<file path="config.mk">
export PLATFORM = ihp-sg13g2
export DESIGN_NAME = exec_alu_unit
export DESIGN_NICKNAME = d
export VERILOG_FILES = /design/src/rtl/exec_alu_unit_pkg.sv /design/src/rtl/exec_alu_unit_seq_multiplier.sv /design/src/rtl/exec_alu_unit.sv
export SDC_FILE = /design/constraint.sdc
export NUM_CORES = 1
export LEC_CHECK = 0
export ABC_AREA = 1
export BUFFER_PORTS_ARGS = -buffer_cell sg13g2_buf_2
export CORE_ASPECT_RATIO = 1.25
export CORE_UTILIZATION = 57
export CTS_CLUSTER_DIAMETER = 60
export CTS_CLUSTER_SIZE = 8
export DETAILED_ROUTE_END_ITERATION = 8
export PLACE_DENSITY = 0.8
export SLEW_MARGIN = 40
export SYNTH_ARGS = -nofsm -noshare
export SYNTH_HDL_FRONTEND = slang
export SYNTH_SLANG_ARGS = --single-unit
</file>
<file path="constraint.sdc">
create_clock -name clk -period 2.9 [get_ports clk]
set_input_delay 0.145 -clock clk [delete_from_list [all_inputs] [get_ports clk]]
set_output_delay 0.145 -clock clk [all_outputs]
set_load 0.01 [all_outputs]
</file>
<file path="src/rtl/exec_alu_unit_pkg.sv">
`default_nettype none
// ============================================================================
// Module   : exec_alu_unit_pkg
// Purpose  : Shared definitions for the execute stage. Holds the default
//            widths, the op-code constants and the FSM state encoding.
// Ports    : none (package)
// Revision : 1.0 - initial release
// ============================================================================
package exec_alu_unit_pkg;

  localparam int WIDTH_DEF      = 32;
  localparam int REG_ADDR_W_DEF = 5;

  localparam logic [3:0] OP_ADD = 4'd0;
  localparam logic [3:0] OP_SUB = 4'd1;
  localparam logic [3:0] OP_AND = 4'd2;
  localparam logic [3:0] OP_OR  = 4'd3;
  localparam logic [3:0] OP_XOR = 4'd4;
  localparam logic [3:0] OP_SLT = 4'd5;
  localparam logic [3:0] OP_SLL = 4'd6;
  localparam logic [3:0] OP_SRL = 4'd7;
  localparam logic [3:0] OP_MUL = 4'd8;

  typedef enum logic [1:0] {
    ST_IDLE = 2'd0,
    ST_EXEC = 2'd1,
    ST_MUL  = 2'd2
  } state_t;

endpackage
`default_nettype wire

</file>
<file path="src/rtl/exec_alu_unit_seq_multiplier.sv">
`default_nettype none
// ============================================================================
// Module   : seq_multiplier
// Purpose  : Iterative shift-add multiplier producing the low WIDTH bits of
//            an unsigned product, one multiplier bit per step.
// Ports    : clk, rst (async active-low)
//            load         - capture operands, clear accumulator and counter
//            step         - perform one shift-add iteration
//            multiplicand - operand A
//            multiplier   - operand B
//            product      - accumulated low WIDTH bits
//            countDone    - MUL_STEPS iterations have been performed
// Revision : 1.0 - initial release
// ============================================================================
module seq_multiplier
  import exec_alu_unit_pkg::*;
#(
  parameter int WIDTH     = WIDTH_DEF,
  parameter int MUL_STEPS = WIDTH
) (
  input  logic             clk,
  input  logic             rst,
  input  logic             load,
  input  logic             step,
  input  logic [WIDTH-1:0] multiplicand,
  input  logic [WIDTH-1:0] multiplier,
  output logic [WIDTH-1:0] product,
  output logic             countDone
);

  localparam int             CNT_W  = $clog2(MUL_STEPS + 1);
  localparam logic [CNT_W-1:0] C_LAST = CNT_W'(MUL_STEPS);
  localparam logic [CNT_W-1:0] C_ONE  = CNT_W'(1);

  logic [WIDTH-1:0] r_mcand;
  logic [WIDTH-1:0] r_mplier;
  logic [WIDTH-1:0] r_acc;
  logic [CNT_W-1:0] r_count;

  always_ff @(posedge clk or negedge rst) begin
    if (!rst) begin
      r_mcand  <= '0;
      r_mplier <= '0;
      r_acc    <= '0;
      r_count  <= '0;
    end else if (load) begin
      r_mcand  <= multiplicand;
      r_mplier <= multiplier;
      r_acc    <= '0;
      r_count  <= '0;
    end else if (step && !countDone) begin
      // Bits shifted out of the multiplicand only affect the discarded
      // upper half of the product, so truncation here is intentional.
      if (r_mplier[0]) begin
        r_acc <= r_acc + r_mcand;
      end
      r_mcand  <= r_mcand << 1;
      r_mplier <= r_mplier >> 1;
      r_count  <= r_count + C_ONE;
    end
  end

  assign product   = r_acc;
  assign countDone = (r_count == C_LAST);

endmodule
`default_nettype wire

</file>
<file path="src/rtl/exec_alu_unit.sv">
`default_nettype none
// ============================================================================
// Module   : exec_alu_unit
// Purpose  : Execute stage behind the register file. Single-cycle ALU ops
//            plus an iterative multiply, with a registered write-back port.
// Ports    : clk, rst (async active-low)
//            start, op, rdAddr, operandA, operandB - request (IDLE only)
//            busy      - op in flight
//            done      - one-cycle completion pulse
//            wbEn      - register-file write enable (never for r0/illegal)
//            wbReg     - write-back address (held until next completion)
//            wbData    - result (held until next completion)
//            zero      - result == 0, valid with done
//            illegalOp - pulses with done for op codes 9..15
// Revision : 1.0 - initial release
// ============================================================================
module exec_alu_unit
  import exec_alu_unit_pkg::*;
#(
  parameter int WIDTH      = WIDTH_DEF,
  parameter int REG_ADDR_W = REG_ADDR_W_DEF,
  parameter int MUL_STEPS  = WIDTH
) (
  input  logic                  clk,
  input  logic                  rst,
  input  logic                  start,
  input  logic [3:0]            op,
  input  logic [REG_ADDR_W-1:0] rdAddr,
  input  logic [WIDTH-1:0]      operandA,
  input  logic [WIDTH-1:0]      operandB,
  output logic                  busy,
  output logic                  done,
  output logic                  wbEn,
  output logic [REG_ADDR_W-1:0] wbReg,
  output logic [WIDTH-1:0]      wbData,
  output logic                  zero,
  output logic                  illegalOp
);

  localparam int SHAMT_W = $clog2(WIDTH);

  state_t                r_state;
  logic [3:0]            r_op;
  logic [REG_ADDR_W-1:0] r_rd;
  logic [WIDTH-1:0]      r_a;
  logic [WIDTH-1:0]      r_b;

  logic [WIDTH-1:0]      w_result;
  logic                  w_legal;
  logic [SHAMT_W-1:0]    w_shamt;
  logic                  w_accept;
  logic                  w_finish;
  logic                  w_mulLoad;
  logic                  w_mulStep;
  logic                  w_mulDone;
  logic [WIDTH-1:0]      w_product;

  assign w_shamt   = r_b[SHAMT_W-1:0];
  assign w_accept  = (r_state == ST_IDLE) && start;
  // The multiplier takes its operands straight from the ports on the
  // accepting edge, in step with the operand capture below.
  assign w_mulLoad = w_accept && (op == OP_MUL);
  assign w_mulStep = (r_state == ST_MUL) && !w_mulDone;
  assign w_finish  = (r_state == ST_EXEC) || ((r_state == ST_MUL) && w_mulDone);

  seq_multiplier #(
    .WIDTH     (WIDTH),
    .MUL_STEPS (MUL_STEPS)
  ) u_mul (
    .clk          (clk),
    .rst          (rst),
    .load         (w_mulLoad),
    .step         (w_mulStep),
    .multiplicand (operandA),
    .multiplier   (operandB),
    .product      (w_product),
    .countDone    (w_mulDone)
  );

  // Illegal op codes fall through with a zero result.
  always_comb begin
    w_result = '0;
    w_legal  = 1'b1;
    case (r_op)
      OP_ADD:  w_result = r_a + r_b;
      OP_SUB:  w_result = r_a - r_b;
      OP_AND:  w_result = r_a & r_b;
      OP_OR:   w_result = r_a | r_b;
      OP_XOR:  w_result = r_a ^ r_b;
      OP_SLT:  w_result = {{(WIDTH-1){1'b0}}, ($signed(r_a) < $signed(r_b))};
      OP_SLL:  w_result = r_a << w_shamt;
      OP_SRL:  w_result = r_a >> w_shamt;
      OP_MUL:  w_result = w_product;
      default: w_legal  = 1'b0;
    endcase
  end

  always_ff @(posedge clk or negedge rst) begin
    if (!rst) begin
      r_state   <= ST_IDLE;
      r_op      <= '0;
      r_rd      <= '0;
      r_a       <= '0;
      r_b       <= '0;
      busy      <= 1'b0;
      done      <= 1'b0;
      wbEn      <= 1'b0;
      wbReg     <= '0;
      wbData    <= '0;
      zero      <= 1'b0;
      illegalOp <= 1'b0;
    end else begin
      done      <= 1'b0;
      wbEn      <= 1'b0;
      illegalOp <= 1'b0;
      case (r_state)
        ST_IDLE: begin
          if (w_accept) begin
            r_op    <= op;
            r_rd    <= rdAddr;
            r_a     <= operandA;
            r_b     <= operandB;
            busy    <= 1'b1;
            r_state <= (op == OP_MUL) ? ST_MUL : ST_EXEC;
          end
        end
        ST_EXEC, ST_MUL: begin
          if (w_finish) begin
            done      <= 1'b1;
            busy      <= 1'b0;
            wbReg     <= r_rd;
            wbData    <= w_result;
            zero      <= (w_result == '0);
            illegalOp <= !w_legal;
            wbEn      <= w_legal && (r_rd != '0);
            r_state   <= ST_IDLE;
          end
        end
        default: r_state <= ST_IDLE;
      endcase
    end
  end

endmodule
`default_nettype wire

</file>
==> results of run 1 <==
==> cell usage in the layout (no fill, tap or decap), drive strengths merged, types with 20 or more instances in the layout <==
cell and count:
a21oi 262, a221oi 26, a22oi 46, buf 963, dfrbpq 219, inv 295
mux2 67, nand2 592, nand2b 64, nand3 158, nand3b 20, nor2 330
nor2b 26, nor3 22, o21ai 213
==> cell families after synthesis <==
kind of cell	count (synthesis)	synth area share
buffers and inverters	471	0.113
DFF	219	0.341
AOI/OAI and AO/OA	557	0.169
muxes	67	0.0387
and+or+nand+nor	1259	0.329
xor gates and xnor gates	22	0.0101
==> stage by stage <==
stage | setup WS (ns) | util | instances
final | -0.431 | 0.717 | 3386
after global routing | -0.758 | 0.717 | 3386
after CTS | -0.215 | 0.705 | 3351
after detailed placement | -0.440 | 0.653 | 3184
after global placement | -0.408 | 0.653 | 3184
after floorplan | 0.141 | - | 2595
==> worst max-delay path, delay by kind of cell (launching register included) <==
kind          cells  cell delay, ns
flops             1            0.23
buf+inv           6            0.51
simple gates     33            2.48
==> layout make-up <==
class	instances	share of cell area
multi-input cells	1905	0.449
repair buffers	923	0.190
inverters	294	0.0420
clock inverters	1	0.000185
flip-flops and latches	219	0.274
clock buffers	44	0.0448
==> state kept, by name, indices dropped and copies added (netlist names), 2 cells and up <==
signal          flops
r_a                32
r_b                32
u_mul.product      32
u_mul.r_mcand      32
u_mul.r_mplier     32
wbData             32
u_mul.r_count       6
r_rd                5
wbReg               5
r_op                4
r_state             2
==> synth_stat cells, drive strengths merged <==
cell type  number  area (um^2)
mux2           67         1220
and2            7         63.5
nand3b         20          254
xor2            7          102
xnor2          15          218
buf           177         1910
nor3           22          200
a21o           10          127
dfrbpq        219        10700
nor4           17          185
nor2          330         2440
nand4          13          142
and3            6         76.2
o21ai         213         1930
or4             1         14.5
or3             1         12.7
a22oi          46          499
nand2         592         4600
nand3         158         1430
nor2b          26          250
a21oi         262         2380
or2             2         18.1
inv           294         1640
nand2b         64          673
a221oi         26          377
==> path summary, 6_finish.rpt <==
path	to	from	cells past startpoint
worst max-delay path	zero	r_b[0]	39
worst min-delay path	r_b[3]	operandB[3]	3
worst max register to register	zero	r_b[0]	39
worst min register to register	wbData[2]	wbData[2]	2
max in group asynchronous	r_a[6]	rst	4
min in group asynchronous	r_b[16]	rst	1
==> repair_timing <==
| item | 4_1_cts | 5_1_grt |
|---|---|---|
| resized for setup | 43 | 80 |
| hold buffers | 0 | 4 |
| setup endpoints to repair | 11 | 22 |
| hold endpoints to repair | 0 | 4 |
| pin swaps | 19 | 36 |
| setup buffers | 124 | 59 |
==> layer usage <==
metal | vias up | track usage | share of wire
Metal3 | 1720 | 0.231 | 0.41
Metal5 | - | 0 | 0.0042
Metal1 | 10207 | - | -
Metal4 | 71 | 0.0359 | 0.15
Metal2 | 9519 | 0.387 | 0.44
==> power by group through the flow <==
stage                     logic, W  registers [W]  clock network [W]
after floorplan            0.00375        0.00584                  0
after global placement     0.00541        0.00603                  0
after detailed placement   0.00563        0.00606                  0
after CTS                  0.00600        0.00604            0.00287
after global routing       0.00711        0.00614            0.00299
final                      0.00655        0.00606            0.00287
==> results.py, run 1 <==
metrics = {
    "status": {
        "status": "finished, violations left",
        "violations": "negative setup slack",
    },
    "critical_path": {
        "worst_setup_path_start_kind": "flip-flop",
        "worstPathArrival_ns": 3.52,
        "end_kind": "flip-flop",
        "reg2reg_slack_ns": -0.43,
        "worst-path-max-fanout": 7,
        "cp_data_required_time_ns": 3.09,
        "crit_slowest_cell": "dfrbpq_2",
        "cp_slowest_stage_delay_ns": 0.23,
        "critPathKind": "reg2reg",
    },
    "timing": {
        "maxSlewHeadroom": 0.789,
        "setup_viol": 13,
        "fmax_mhz": 300,
        "tightestPinTransition_ns": 0.530,
        "fin_worst_skew_ns": 0.0117,
        "drv_fanout": 0,
        "fin_crit_sh": 1.15,
        "hold_violations": 0,
        "final.setup.worst_slack_ns": -0.431,
        "finalCriticalPeriod_ns": 3.33,
        "drv_slew": 0,
        "whs_ns": 0.0386,
        "grt_setup_unrepaired": "true",
        "setup_tns_ns": -2.67,
    },
    "min_path": {
        "hold_class": "in2reg",
    },
    "floorplan": {
        "die-area_um2": 73000,
        "die_height_um": 298,
        "die-width_um": 245,
        "core_um2": 54700,
        "io_pins": 118,
        "tap_cells": 0,
        "start_util": 0.576,
        "rows": 69,
    },
    "detailed_routing": {
        "drtIter0Drc": 2153,
        "drt-metal2-wl_um": 39400,
        "ant_nets": 0,
        "route.detailed.drc": 0,
        "wl_metal3_um": 37200,
        "drtPass1Iterations": 5,
        "drt_wl_total_um": 90400,
        "route.metal4.wl_um": 13400,
        "vias_per_cell": 6.35,
        "routedWlPerCell_um": 26.7,
        "vias": 21517,
    },
    "place": {
        "place_congestion": 0.738,
        "place_area_um2": 35700,
        "place.detailed.hpwl_um": 71100,
        "numPortBuffers": 117,
    },
    "clocking": {
        "worstSkewPairLatency_ns": 0.31,
        "htree_num_levels": 3,
        "cts.sinks": 219,
        "clkTransAtPathRegs_ns": 0.02,
        "tritoncts": "built",
        "numCtsBuffers": 38,
        "root_buffer": "buf_8",
        "cts.path.max_buffers": 3,
    },
    "global_route": {
        "grt_pass1_vias": 19747,
        "grt_max_degree": 9,
        "grt_usage": 0.158,
        "grt_pass1_wl_um": 135000,
        "grt-ovfl-total": 0,
        "antenna_found_initial": 0,
    },
    "power_and_ir_drop": {
        "p_int_w": 0.0102,
        "swShare": 0.344,
        "p_clk_frac": 0.186,
        "total_leakage_power_nw": 1240,
        "power.share.sequential": 0.391,
        "ir_drop_mv": 14.6,
        "comb_power_share": 0.423,
        "power.density_nw_per_um2": 395,
        "switchingPower_w": 0.00533,
        "p_total_w": 0.0155,
    },
    "finish": {
        "syn_to_final_growth_pct": 24.5,
        "nNetsFinal": 3457,
        "design_area_um2": 39200,
        "regArea_um2": 10700,
        "num_antenna_cells": 0,
        "nFillCells": 2585,
        "drive_gt1_frac": 0.137,
        "multi_input_area_um2": 17600,
    },
    "job": {
        "drv_cap": 0,
    },
    "synthesis": {
        "ys_types": 37,
        "ys_ff_latch": 219,
        "yosys_warnings": 1,
        "syn_nets": 2671,
        "avgSynthCellArea_um2": 12.1,
        "ys_seq_area_frac": 0.341,
        "synthCells": 2595,
        "syn_area_um2": 31500,
    },
}
(Power assumes the default switching activity.)
==> run 2: changes to the inputs <==
--- a/config.mk
+++ b/config.mk
@@ -5,14 +5,14 @@
 export SDC_FILE = /design/constraint.sdc
 export NUM_CORES = 1
 export LEC_CHECK = 0
-export ABC_AREA = 1
+export ABC_AREA = 0
 export BUFFER_PORTS_ARGS = -buffer_cell sg13g2_buf_2
 export CORE_ASPECT_RATIO = 1.25
 export CORE_UTILIZATION = 57
 export CTS_CLUSTER_DIAMETER = 60
 export CTS_CLUSTER_SIZE = 8
 export DETAILED_ROUTE_END_ITERATION = 8
-export PLACE_DENSITY = 0.8
+export PLACE_DENSITY = 0.79
 export SLEW_MARGIN = 40
 export SYNTH_ARGS = -nofsm -noshare
 export SYNTH_HDL_FRONTEND = slang
==> run 2 against run 1 <==
  * The flow still finishes with violations (negative setup slack)
  * Sequential power up 3.5%
  * Core utilization down 3.5 points
  * Register-to-register slack better by 0.30 ns
  * Synthesized cell count down 5.0%
  * Cell area up 1.5%
  * Setup slack better by 0.30 ns
  * Final cell count down 12%
  * Routed wire length up 5.4%
  * First-iteration DRC count down 2.0%
  * Fmax up 9.8%
  * Die area up 6.5%
  * Combinational power up 6.9%
  * Critical path type unchanged
  * Critical endpoint is now wbData[31]
  * Largest cell class unchanged
==> results.py, run 2 <==
metrics = {
    "status": {
        "status": "finished, violations left",
        "violations": "negative setup slack",
    },
    "timing": {
        "fin_crit_sh": 1.05,
        "fin_worst_skew_ns": 0.0178,
        "hold_violations": 0,
        "whs_ns": 0.0241,
        "tightestPinTransition_ns": 0.519,
        "fmax_mhz": 330,
        "drv_slew": 0,
        "grt_setup_unrepaired": "true",
        "drv_fanout": 0,
        "maxSlewHeadroom": 0.793,
        "setup_viol": 2,
        "final.setup.worst_slack_ns": -0.135,
        "finalCriticalPeriod_ns": 3.03,
    },
    "power_and_ir_drop": {
        "power.density_nw_per_um2": 406,
        "ir_drop_mv": 5.63,
        "total_leakage_power_nw": 1440,
    },
    "floorplan": {
        "io_pins": 118,
        "start_util": 0.580,
        "die_height_um": 308,
        "core_um2": 58400,
        "die-width_um": 253,
        "die-area_um2": 77800,
        "rows": 71,
        "tap_cells": 0,
    },
    "clocking": {
        "worstSkewPairLatency_ns": 0.31,
        "cts.path.max_buffers": 3,
        "clkTransAtPathRegs_ns": 0.02,
        "numCtsBuffers": 38,
        "htree_num_levels": 3,
        "root_buffer": "buf_8",
        "tritoncts": "built",
        "cts.sinks": 219,
    },
    "critical_path": {
        "end_kind": "flip-flop",
        "worst-path-max-fanout": 8,
        "path_depth": 23,
        "worstPathCellList": "buf_8 -> a21o_2 -> a221oi_1 -> nor4_1 -> a221oi_1 -> buf_4 -> buf_8 -> a22oi_1 -> buf_8 -> a21o_2 -> a221oi_1 -> nor3_2 -> nor3_2 -> a221oi_1 -> buf_2 -> buf_2 -> a21o_1 -> buf_2 -> buf_1 -> a22oi_1 -> nand2b_1 -> nand3_1 -> mux2_1",
        "reg2reg_slack_ns": -0.13,
        "worst_setup_path_start_kind": "flip-flop",
        "path_delay_family": "compound AO/OA/AOI/OAI gates",
        "worstReg2RegStart": "r_b[0]",
        "r2r_end": "wbData[31]",
        "critPathKind": "reg2reg",
        "worstPathArrival_ns": 3.22,
        "timing.critical_path.mode_cell": "a221oi_1",
        "cp_data_required_time_ns": 3.08,
        "cp_slowest_stage_delay_ns": 0.24,
        "r2r_cells": 23,
        "worst-path-buf-inv": 8,
        "critPathCapture": "wbData[31]",
        "startpoint": "r_b[0]",
        "crit_slowest_cell": "a221oi_1",
    },
    "synthesis": {
        "syn_area_um2": 33900,
        "synth_largest_area_cell": "dfrbpq_1",
        "ys_ff_latch": 219,
        "yosysMostFrequentCell": "o21ai_1",
        "synth_compound_area_frac": 0.227,
        "synthSimpleGateAreaFrac": 0.184,
        "ys_seq_area_frac": 0.317,
        "synth_commonest_cells": "o21ai_1, buf_1, nand2_1",
        "ys_top_cells_by_area": "dfrbpq_1, o21ai_1, mux2_1",
        "yosys_warnings": 1,
        "syn_nets": 2542,
        "yosys_most_used_dff": "dfrbpq_1",
        "synthCells": 2466,
        "netlist.area_leader.share": 0.317,
        "synth-xor-area-share": 0.0407,
        "avgSynthCellArea_um2": 13.7,
        "ys_types": 36,
        "synth.area.mux_share": 0.131,
        "synth_comb_area_leader": "compound AO/OA/AOI/OAI gates",
    },
    "place": {
        "numPortBuffers": 117,
        "dp_slack_ns": -0.110,
        "place_area_um2": 37000,
        "place_congestion": 0.653,
        "place.detailed.hpwl_um": 75400,
    },
    "detailed_routing": {
        "drt_wl_total_um": 95300,
        "route.detailed.drc": 0,
        "ant_nets": 0,
        "vias_per_cell": 7.31,
        "vias": 21820,
        "drtPass1Iterations": 5,
        "drtIter0Drc": 2110,
        "drt-metal2-wl_um": 40800,
        "wl_metal3_um": 39200,
        "routedWlPerCell_um": 31.9,
        "route.metal4.wl_um": 14500,
    },
    "global_route": {
        "grt_pass1_vias": 19829,
        "grt_max_degree": 9,
        "grt-ovfl-total": 0,
        "grt_pass1_wl_um": 141000,
        "grt_usage": 0.155,
        "antenna_found_initial": 0,
    },
    "finish": {
        "num_antenna_cells": 0,
        "drive_gt1_frac": 0.101,
        "syn_to_final_growth_pct": 17.5,
        "final_cell_mix": "buf_1, o21ai_1, nand2_1",
        "nNetsFinal": 3054,
        "design_area_um2": 39800,
        "final_common_cell": "buf_1",
    },
    "job": {
        "drv_cap": 0,
    },
    "min_path": {
        "hold_class": "in2reg",
    },
}
## run 2: changes by cell type after synthesis, moves of 106 or more
cell and delta:
nand2_1 -269, a21oi_1 -131, buf_1 +135, nor2_1 -127
o21ai_1 +160, nand3_1 -106, inv_1 -133
## run 2: metrics by stage
stage | cells | total power, W | setup TNS (ns) | utilization
after floorplan | 2466 | 0.0105 | 0 | -
after global placement | 2861 | 0.0124 | -0.0988 | 0.635
after detailed placement | 2861 | 0.0127 | -0.116 | 0.635
after CTS | 2930 | 0.0157 | 0 | 0.671
after global routing | 2983 | 0.0168 | -1.16 | 0.682
final | 2983 | 0.0161 | -0.252 | 0.682
## run 2: worst min-delay path by stage
stage / start / slack (ns) / cells after the start / endpoint
global route: rdAddr[0] / 0.001 / 2 / r_rd[0]
global placement: wbData[21] / 0.28 / 2 / wbData[21]
CTS: operandB[8] / 0.0002 / 3 / r_b[8]
floorplan: rst / 0.24 / 0 / busy
detailed placement: wbData[2] / 0.28 / 2 / wbData[2]
finish: operandB[8] / 0.02 / 3 / r_b[8]
## run 2: area by class of cell
cell class                 count  area (um^2)
multi-input combinational   1781        19900
sequential                   219        10800
clock inverter                 1         5.44
inverter                     143          782
clock buffer                  44         1760
timing repair buffer         795         6600
fill                        2772        18600
## run 2: kinds of logic after synthesis
logic type                Yosys count
and+or+nand+nor                   745
buffers and inverters             466
AOI/OAI and AO/OA                 757
muxes                             184
DFF                               219
xor gates and xnor gates           95
## run 2: where the power goes
group | internal, W | switching [W] | total [W]
clock network | 0.00193 | 0.000957 | 0.00289
logic | 0.00307 | 0.00393 | 0.00700
registers | 0.00550 | 0.000765 | 0.00627
## run 2: per-layer routing
layer	vias to the layer above	track usage	part of all wire
Metal5	-	0.000837	0.0077
Metal2	9918	0.384	0.43
Metal3	1926	0.223	0.41
Metal4	108	0.0333	0.15
Metal1	9868	-	-
## run 2: worst min-delay path: cells and delay by family
family	cells	cell delay, ns
and+or+nand+nor	1	0.03
AOI/OAI and AO/OA	1	0.04
buffers and inverters	1	0.07
## run 2: repair_timing
item	in CTS	in global routing
setup buffers	10	47
hold endpoints to repair	15	7
pin swaps	20	51
setup endpoints to repair	3	11
gates resized for setup	13	33
hold buffers	14	7
==> run 3: changes to the inputs <==
--- a/config.mk
+++ b/config.mk
@@ -6,7 +6,7 @@
 export NUM_CORES = 1
 export LEC_CHECK = 0
 export ABC_AREA = 0
-export BUFFER_PORTS_ARGS = -buffer_cell sg13g2_buf_2
+export BUFFER_PORTS_ARGS = -buffer_cell sg13g2_buf_4
 export CORE_ASPECT_RATIO = 1.25
 export CORE_UTILIZATION = 57
 export CTS_CLUSTER_DIAMETER = 60
==> run 3 against run 2 <==
  * Combinational power is 1% higher
  * The flow still finishes with violations (negative setup slack)
  * Critical path depth is 3 lower
  * Critical path type unchanged
  * Largest power group unchanged
  * Via count is 0.71% lower
  * Clock-buffer cell count is 3 lower
  * Critical endpoint is now zero
  * Cell area is 2.8% higher
==> results.py, run 3 (synthesized netlist as in run 2, its figures left out) <==
metrics = {
    "status": {
        "status": "finished, violations left",
        "violations": "negative setup slack",
    },
    "global_route": {
        "grt_use_metal2": 0.381,
        "grt_pass1_wl_um": 140000,
        "grt_use_metal3": 0.221,
        "grt_max_degree": 9,
        "antenna_found_initial": 0,
        "grt_usage": 0.154,
        "grt_pass1_vias": 19545,
        "grt_use_metal4": 0.0358,
        "busiest_layer": "Metal2",
        "grt-ovfl-total": 0,
    },
    "detailed_routing": {
        "drtIter0Drc": 2163,
        "route.detailed.drc": 0,
        "routedWlPerCell_um": 31.5,
        "ant_nets": 0,
        "vias_per_cell": 7.22,
        "drt_wl_total_um": 94400,
        "drtPass1Iterations": 7,
        "vias": 21665,
    },
    "clocking": {
        "cts.sinks": 219,
        "clkTransAtPathRegs_ns": 0.03,
        "htree_num_levels": 3,
        "root_buffer": "buf_8",
        "worstSkewPairLatency_ns": 0.31,
        "cts.path.max_buffers": 3,
        "tritoncts": "built",
        "numCtsBuffers": 38,
    },
    "critical_path": {
        "cp_data_required_time_ns": 3.08,
        "worst_setup_path_start_kind": "flip-flop",
        "critPathKind": "reg2reg",
        "worstReg2RegStart": "r_b[0]",
        "worstPathArrival_ns": 3.32,
        "r2r_end": "zero",
        "reg2reg_slack_ns": -0.25,
        "r2r_cells": 20,
        "end_kind": "flip-flop",
        "worst-path-max-fanout": 8,
    },
    "power_and_ir_drop": {
        "swShare": 0.347,
        "switchingPower_w": 0.00562,
        "ir_drop_mv": 8.17,
        "power.density_nw_per_um2": 395,
        "power.share.sequential": 0.390,
        "p_int_w": 0.0106,
        "p_clk_frac": 0.171,
        "total_leakage_power_nw": 1390,
        "comb_power_share": 0.439,
    },
    "floorplan": {
        "rows": 71,
        "start_util": 0.580,
        "core_um2": 58400,
        "die-area_um2": 77800,
        "tap_cells": 0,
        "die_height_um": 308,
        "die-width_um": 253,
        "io_pins": 118,
    },
    "job": {
        "drv_cap": 0,
    },
    "place": {
        "place_congestion": 0.669,
        "placed_cells": 2837,
        "dp_slack_ns": -0.156,
        "numPortBuffers": 117,
        "place_area_um2": 37700,
        "place.detailed.hpwl_um": 75900,
    },
    "timing": {
        "setup_viol": 3,
        "finalCriticalPeriod_ns": 3.15,
        "hold_violations": 0,
        "fin_worst_skew_ns": 0.00990,
        "drv_slew": 0,
        "drv_fanout": 0,
        "maxSlewHeadroom": 0.849,
        "fmax_mhz": 318,
        "fin_crit_sh": 1.09,
        "grt_setup_unrepaired": "true",
        "final.setup.worst_slack_ns": -0.247,
        "tightestPinTransition_ns": 0.377,
        "whs_ns": 0.0379,
    },
    "finish": {
        "stdcell_count": 3001,
        "utilization": 0.701,
        "nNetsFinal": 3070,
        "drive_gt1_frac": 0.105,
        "design_area_um2": 40900,
        "final_cell_mix": "buf_1, o21ai_1, nand2_1",
        "syn_to_final_growth_pct": 20.8,
        "num_antenna_cells": 0,
        "final_common_cell": "buf_1",
    },
    "min_path": {
        "hold_class": "in2reg",
        "hold_depth": 3,
        "hold_end": "r_a[12]",
        "hp-start": "operandA[12]",
    },
}
==> run 3: changes by cell type in the layout (fill, tap and decap cells not counted), sizes merged <==
cell / delta
dlygate4sd3: +24
inv: +5
buf: -11
==> run 3: how the worst max path moves through the flow <==
| stage | from | slack, ns | cells after the start | end |
|---|---|---|---|---|
| floorplan | r_b[0] | 0.26 | 18 | zero |
| global placement | r_b[0] | -0.07 | 19 | zero |
| detailed placement | r_b[0] | -0.16 | 19 | zero |
| CTS | r_b[0] | 0.005 | 19 | zero |
| global route | r_b[0] | -0.30 | 20 | zero |
| finish | r_b[0] | -0.25 | 20 | zero |
==> run 3: timing repair <==
item                       4_1_cts  5_1_grt
pin swaps                       21       37
resized for setup               14       56
setup buffers                   42       37
hold endpoints to repair        28       18
setup endpoints to repair        2       10
gates cloned                     0        0
hold buffers                    27       18
==> run 3: cell type report <==
class | count | area [um^2]
clock inverters | 6 | 45.4
inverters | 143 | 784
fillers | 2716 | 17400
flip-flops and latches | 219 | 10800
multi-input cells | 1781 | 19900
repair buffers | 811 | 7760
clock buffers | 41 | 1660
==> run 3: metrics by stage <==
stage               total power (W)  TNS (ns)
global placement             0.0125   -0.0725
floorplan                    0.0105         0
finish                       0.0162    -0.347
CTS                          0.0157         0
detailed placement           0.0128    -0.156
global route                 0.0169     -1.19
==> run 3: worst max-delay path, stage by stage, from the launching register on <==
cell and delay (ns):
dfrbpq_2 0.20, buf_8 0.10, buf_16 0.08, buf_1 0.09, mux4_1 0.27, mux2_1 0.15, nand2_1 0.05, o21ai_1 0.07
mux2_1 0.17, a221oi_1 0.24, nand2_1 0.12, nor4_2 0.16, nand4_1 0.16, nor4_2 0.17, nand4_1 0.20, nor4_2 0.14
buf_2 0.12, nand4_1 0.16, nor4_2 0.15, nand4_1 0.11, o21ai_1 0.10
==> run 3: routing by layer <==
layer	vias to the layer above	wire [um]	share of wire
Metal2	9789	41100	0.43
Metal3	1840	38700	0.41
Metal4	107	14000	0.15
Metal5	-	722	0.0076
Metal1	9929	-	-
==> run 3: power by group through the flow <==
stage               Sequential, W  Combinational, W  Clock [W]
floorplan                 0.00573           0.00474          0
finish                    0.00631           0.00710    0.00277
detailed placement        0.00630           0.00650          0
global placement          0.00624           0.00628          0
global route              0.00642           0.00757    0.00288
CTS                       0.00628           0.00669    0.00277
